--- src/rtl/sync_fifo_flex.sv ---
// rtl/sync_fifo_flex.sv - parametrised single-clock FIFO, any DEPTH >= 2, registered or FWFT read
// Status flags are registered from the next count so they line up with the pointers.
module sync_fifo_flex #(
  parameter int WIDTH     = 8,
  parameter int DEPTH     = 8,
  parameter int FWFT      = 0,
  parameter int AF_THRESH = 6,
  parameter int AE_THRESH = 1
) (
  input  logic                         clk,
  input  logic                         rst_n,
  input  logic                         flush,
  input  logic                         write,
  input  logic [WIDTH-1:0]             data_in,
  input  logic                         read,
  output logic [WIDTH-1:0]             data_out,
  output logic                         rd_valid,
  output logic                         full,
  output logic                         empty,
  output logic                         almost_full,
  output logic                         almost_empty,
  output logic [$clog2(DEPTH+1)-1:0]   count,
  output logic                         overflow,
  output logic                         underflow
);

  localparam int AW = (DEPTH > 1) ? $clog2(DEPTH) : 1;
  localparam int CW = $clog2(DEPTH + 1);
  localparam logic [AW-1:0] LAST = AW'(DEPTH - 1);
  localparam logic AF_AT_ZERO = (AF_THRESH == 0);

  logic [WIDTH-1:0] mem [DEPTH];
  logic [AW-1:0]    head;
  logic [AW-1:0]    tail;
  logic             wr_ok;
  logic             rd_ok;
  logic [CW-1:0]    count_next;

  assign wr_ok      = write & ~full;
  assign rd_ok      = read & ~empty;
  assign count_next = count + CW'(wr_ok) - CW'(rd_ok);

  always_ff @(posedge clk or negedge rst_n) begin
    if (!rst_n) begin
      head         <= '0;
      tail         <= '0;
      count        <= '0;
      full         <= 1'b0;
      empty        <= 1'b1;
      almost_full  <= AF_AT_ZERO;
      almost_empty <= 1'b1;
      overflow     <= 1'b0;
      underflow    <= 1'b0;
    end else if (flush) begin
      head         <= '0;
      tail         <= '0;
      count        <= '0;
      full         <= 1'b0;
      empty        <= 1'b1;
      almost_full  <= AF_AT_ZERO;
      almost_empty <= 1'b1;
      overflow     <= 1'b0;
      underflow    <= 1'b0;
    end else begin
      // Explicit wrap compare so non-power-of-2 depths work.
      if (wr_ok) head <= (head == LAST) ? '0 : head + AW'(1);
      if (rd_ok) tail <= (tail == LAST) ? '0 : tail + AW'(1);
      count        <= count_next;
      full         <= (count_next == CW'(DEPTH));
      empty        <= (count_next == '0);
      almost_full  <= (count_next >= CW'(AF_THRESH));
      almost_empty <= (count_next <= CW'(AE_THRESH));
      if (write & full) overflow <= 1'b1;
      if (read & empty) underflow <= 1'b1;
    end
  end

  always_ff @(posedge clk) begin
    if (rst_n && !flush && wr_ok) mem[head] <= data_in;
  end

  generate
    if (FWFT != 0) begin : g_fwft
      // Masked while empty so the output reads zero after reset/flush.
      assign data_out = empty ? '0 : mem[tail];
      assign rd_valid = ~empty;
    end else begin : g_reg
      always_ff @(posedge clk or negedge rst_n) begin
        if (!rst_n) begin
          data_out <= '0;
          rd_valid <= 1'b0;
        end else if (flush) begin
          data_out <= '0;
          rd_valid <= 1'b0;
        end else begin
          rd_valid <= rd_ok;
          if (rd_ok) data_out <= mem[tail];
        end
      end
    end
  endgenerate

endmodule

--- config.mk ---
export PLATFORM = ihp-sg13g2
export DESIGN_NAME = sync_fifo_flex
export DESIGN_NICKNAME = d
export VERILOG_FILES = /design/src/rtl/sync_fifo_flex.sv
export SDC_FILE = /design/constraint.sdc
export NUM_CORES = 1
export LEC_CHECK = 0
export BUFFER_PORTS_ARGS = -buffer_cell sg13g2_buf_2
export CELL_PAD_IN_SITES_DETAIL_PLACEMENT = 1
export CELL_PAD_IN_SITES_GLOBAL_PLACEMENT = 1
export CORE_ASPECT_RATIO = 0.8
export CORE_MARGIN = 20
export CORE_UTILIZATION = 45
export CTS_CLUSTER_DIAMETER = 30
export CTS_CLUSTER_SIZE = 4
export DETAILED_ROUTE_END_ITERATION = 7
export GPL_TIMING_DRIVEN = 0
export PLACE_DENSITY_LB_ADDON = 0.05
export SYNTH_ARGS = -nofsm -noshare
export SYNTH_HDL_FRONTEND = slang
export SYNTH_SLANG_ARGS = --single-unit
--- constraint.sdc ---
create_clock -name clk -period 1.3 [get_ports clk]
set_input_delay 0.13 -clock clk [delete_from_list [all_inputs] [get_ports clk]]
set_output_delay 0.13 -clock clk [all_outputs]
set_load 0.01 [all_outputs]
Word-level counts from Yosys, hierarchy flattened. Memory sizes are Yosys's and may differ from the RTL's. Index checks and enable logic that the tools add are counted.

Flip-flop bits (word level): 25. Latch bits: 0. RAM bits: 64. Bits in read-only memories: 0. Bits of input ports: 13. Output and inout port bits: 19. Word-level logic and storage cells: 55. Memories kept: 1.

Memory list: mem (words 8, width 8, read ports 1, clocked after memory_dff 0, write ports 1, RTL line 32) `logic [WIDTH-1:0] mem [DEPTH];`.

Add/sub/neg operators: 4. $mul: 0. Divide/modulo/power cells: 0. $lt $le $gt $ge: 2. Equality and inequality tests: 3. Shifts and indexed selects: 0. Multiplexer cells: 20. Bitwise operators: 6. Reductions and logical operators: 8.

Operators by type and width (count): 2-to-1 mux 3 bit (6); 2-to-1 mux 8 bit (2); 2-to-1 mux 1 bit (11); nonzero test 2 bit (4); adder 3 x 1 -> 3 bit, second input constant (2); == test 3 bit, second input constant (2); adder 4 x 1 -> 4 bit (1); AND 1 bit (4); == test 4 bit, second input constant (1); greater-or-equal comparator 4 x 3 -> 1 bit, second input constant (1); <= comparator 4 x 1 -> 1 bit, second input constant (1); zero test 4 bit (1); 2-to-1 mux 4 bit (1); subtractor 4 x 1 -> 4 bit (1); logical AND 1 bit (2); inverter 1 bit (2); zero test 1 bit (1).

Depth between registers and ports, before layout.
Word-level depth: 6. Depth in mapped cells: 6. Mapped depth without buffers: 5.

Least setup slack after synthesis. No wires, ideal clock.

Path kind: reg2reg. Start: register full. End: memory mem[6][6]. Library setup time: 0.122 ns. Data arrival time: 1.014 ns. Required time: 1.178 ns. Setup slack: 0.164 ns. Stages on the path, launching flop included: 6. Path buffers: 1. Clock period less this slack: 1.136 ns. Cells stage by stage: dfrbpq_1 -> nor2b_2 -> buf_8 -> nand4_1 -> nor3_2 -> mux2_1.

Longest elaborated chain between the ends: 5.

Ends and longest elaborated chain: start: declaration (RTL line 18) `output logic full,`; start signal: assignment (RTL line 69) `full <= (count_next == CW'(DEPTH));`; inverter 1 bit (RTL line 39) `assign wr_ok = write & ~full;`; AND 1 bit (RTL line 39); logical AND 1 bit (RTL line 79) `if (rst_n && !flush && wr_ok) mem[head] <= data_in;`; 2-to-1 mux 1 bit (RTL line 79); 2-to-1 mux 1 bit (not written as such) (RTL line 79); end: declaration (RTL line 32).

No other way between the ends.

Worst setup path after layout.
Start: register full. End: memory mem[6][1].

The elaborated chain is that of the path after synthesis.

==> impl_metrics.ini <==
[status]
outcome = finished, violations left
violations = fanout limit

[clock_network]
path_clk_slew_ns = 0.03
clock_latency_ns = 0.29
cts_htree_levels = 4
cts_tree = done
cts.path.max_buffers = 2
ctsRootBufferMaster = buf_8
cts_buffers = 17
cts.sinks = 89

[flow_run]
cap_violations = 0

[floorplan]
dieArea_sq_mm = 0.0283
fp.dieW_um = 183
rows = 29
die_h_um = 154
core-area_sq_mm = 0.0156
io_pins = 32
taps = 0
initial_utilization_pct = 47.2

[yosys]
synth_compound_area_share_pct = 2.07
synth_simple_gate_area_share_pct = 9.65
ys_top_cells_by_count = 89 x dfrbpq_1, 65 x mux2_1, 22 x nor2_1
synth_area_sq_mm = 0.00737
yosys-top-cells-area = dfrbpq_1 59%, mux2_1 16%, mux4_1 8.3%
netlist_instances = 303
ys_types = 30
synth_comb_area_leader = multiplexers
synth_seq_area_share_pct = 59.2
ys_warn_count = 1
synth_ff_type = dfrbpq_1
synth_most_common_cell = dfrbpq_1
synth_seq_cells = 89
synthXorXnorAreaFrac_pct = 2.17
synth.area.mux_share_pct = 24.3
synth.avg_cell_area_sq_um = 24.3
synth_top_area_cell = dfrbpq_1
synth_top_area_share_pct = 59.2

[placement]
dpl.hpwl_um = 9540
port_buffers = 31
pre_cts_ws_ns = -0.415
place_congestion = 0.473
numPlacedInstances = 412

[timing]
setup_slack_ns = 0.0787
tightest_slew_ns = 0.274
finalSetupTns_ns = 0
timing.fmax_mhz = 819
whs_ns = 0.0315
final_max_slew_viol_count = 0
final_hold_viol_count = 0
post-route-min-period_ns = 1.22
skew_ns = 0.00466
max_slew_margin_pct = 89.1
setup_viol = 0
min_period_over_period_pct = 93.9
drv_fanout = 1

[setup_path]
path_common_cell = buf_4
cp_max_fo = 8
rrSetupSlack_ns = 0.08
crit_chain = nor2b_2 -> buf_8 -> buf_4 -> nand4_1 -> buf_2 -> nor3_2 -> buf_4 -> mux2_1
regToRegStartpoint = full
start_kind = flop
rr_worst_depth = 8
crit_required_ns = 1.48
cp-endpoint = mem[6][1]
slowest_delay_ns = 0.20
arrival_ns = 1.40
critPathSlowestCell = dfrbpq_1
crit_start = full
worst_setup_path_end_kind = flop
rr_endpoint = mem[6][1]
crit_type = reg -> reg

[final_layout]
nets = 451
drive_gt1_share_pct = 17.4
area_delta_synth_final_pct = 24.6
n_antenna_cell = 0
final_cells = 443

[drt]
via_per_inst = 6.02
wl_um = 13900
drcViolationCount = 0
drtIter0Drc = 114
firstDrtPassIters = 4
wl_per_cell_um = 31.3
ant_nets = 0
route.vias.total = 2667

[hold_path]
min_path_type = in -> reg
worstHoldPathCells = 2

[pwr]
ir_drop_mv = 11.4
power.density_mw_per_mm2 = 917
p_leak_nw = 430

[grt]
grt_overflow_total = 0
grt_pass1_vias = 2949
antenna_found_initial = 0
grt_pass1_wl_um = 21100
grt_max_degree = 17
grt_usage_pct = 6.81
## sequential cells by signal (all words and copies together) (netlist names)
| signal | cells |
|---|---|
| tail | 3 |
| mem | 64 |
| almost_empty | 1 |
| count | 4 |
| overflow | 1 |
| head | 3 |
| rd_valid | 1 |
| empty | 1 |
| underflow | 1 |
| data_out | 8 |
| almost_full | 1 |
| full | 1 |
## layout by cell type (no fill, tap or decap), types with 9 or more instances in the layout
| cell type | synthesis | routed |
|---|---|---|
| buf_4 | 0 | 9 |
| tiehi | 1 | 64 |
| mux2_1 | 65 | 65 |
| o21ai_1 | 10 | 10 |
| nor2_1 | 22 | 22 |
| dfrbpq_1 | 89 | 89 |
| buf_2 | 4 | 39 |
| buf_16 | 0 | 16 |
| nor3_1 | 21 | 21 |
| inv_1 | 8 | 15 |
| buf_1 | 12 | 19 |
| mux4_1 | 16 | 16 |
## logic make-up after synthesis
kind of cell	Yosys count
AO/OA/AOI/OAI	16
XOR/XNOR	11
buffers and inverters	25
flip-flops	89
multiplexers	81
other	1
AND/OR/NAND/NOR	80
## power by group
group	internal [W]	switching, W
registers	0.00439	0.000180
logic	0.000608	0.000521
clock network	0.00186	0.000862
## per-layer routing
layer | vias up | track usage [%] | wire length (um)
Metal1 | 1386 | - | -
Metal2 | 1253 | 16.8 | 7540
Metal3 | 28 | 10.9 | 6140
Metal4 | 0 | 0.224 | 186
Metal5 | - | 0 | 0
## layout make-up
class	count	area [sq um]
Buffer	17	163
Sequential cell	89	4360
Multi-Input combinational cell	188	2830
Fill cell	901	6450
Clock inverter	7	38.1
Timing Repair Buffer	53	530
Tie cell	64	464
Clock buffer	17	749
Inverter	8	43.5
## what timing repair did
action,CTS,global route
endpoints found under the setup margin,34,63
endpoints found under the hold margin,0,0
setup buffers,4,3
resized for setup,6,11
pin swaps,3,1
hold buffers,0,0
## critical path, delay by kind of cell (launching register included)
kind          cells  cell delay [ns]
simple gates      3             0.27
flops             1             0.20
buf+inv           4             0.47
mux               1             0.17
## how the worst min path moves through the flow
stage / startpoint / endpoint / slack [ns]
floorplan: flush / head[0] / 0.19
global placement: underflow / underflow / 0.27
detailed placement: underflow / underflow / 0.28
CTS: flush / almost_full / 0.01
global route: flush / almost_full / 0.03
finish: flush / full / 0.03
## per-stage QoR
step                      power, W  util, %  cell area (sq um)
final                      0.00842     58.7               9180
after detailed placement   0.00572     52.6               8220
after global placement     0.00566     51.9               8110
after global routing       0.00870     58.7               9180
after floorplan            0.00532        -               7830
after CTS                  0.00845     58.1               9080
No activity file was read; power rests on OpenSTA's default activity.
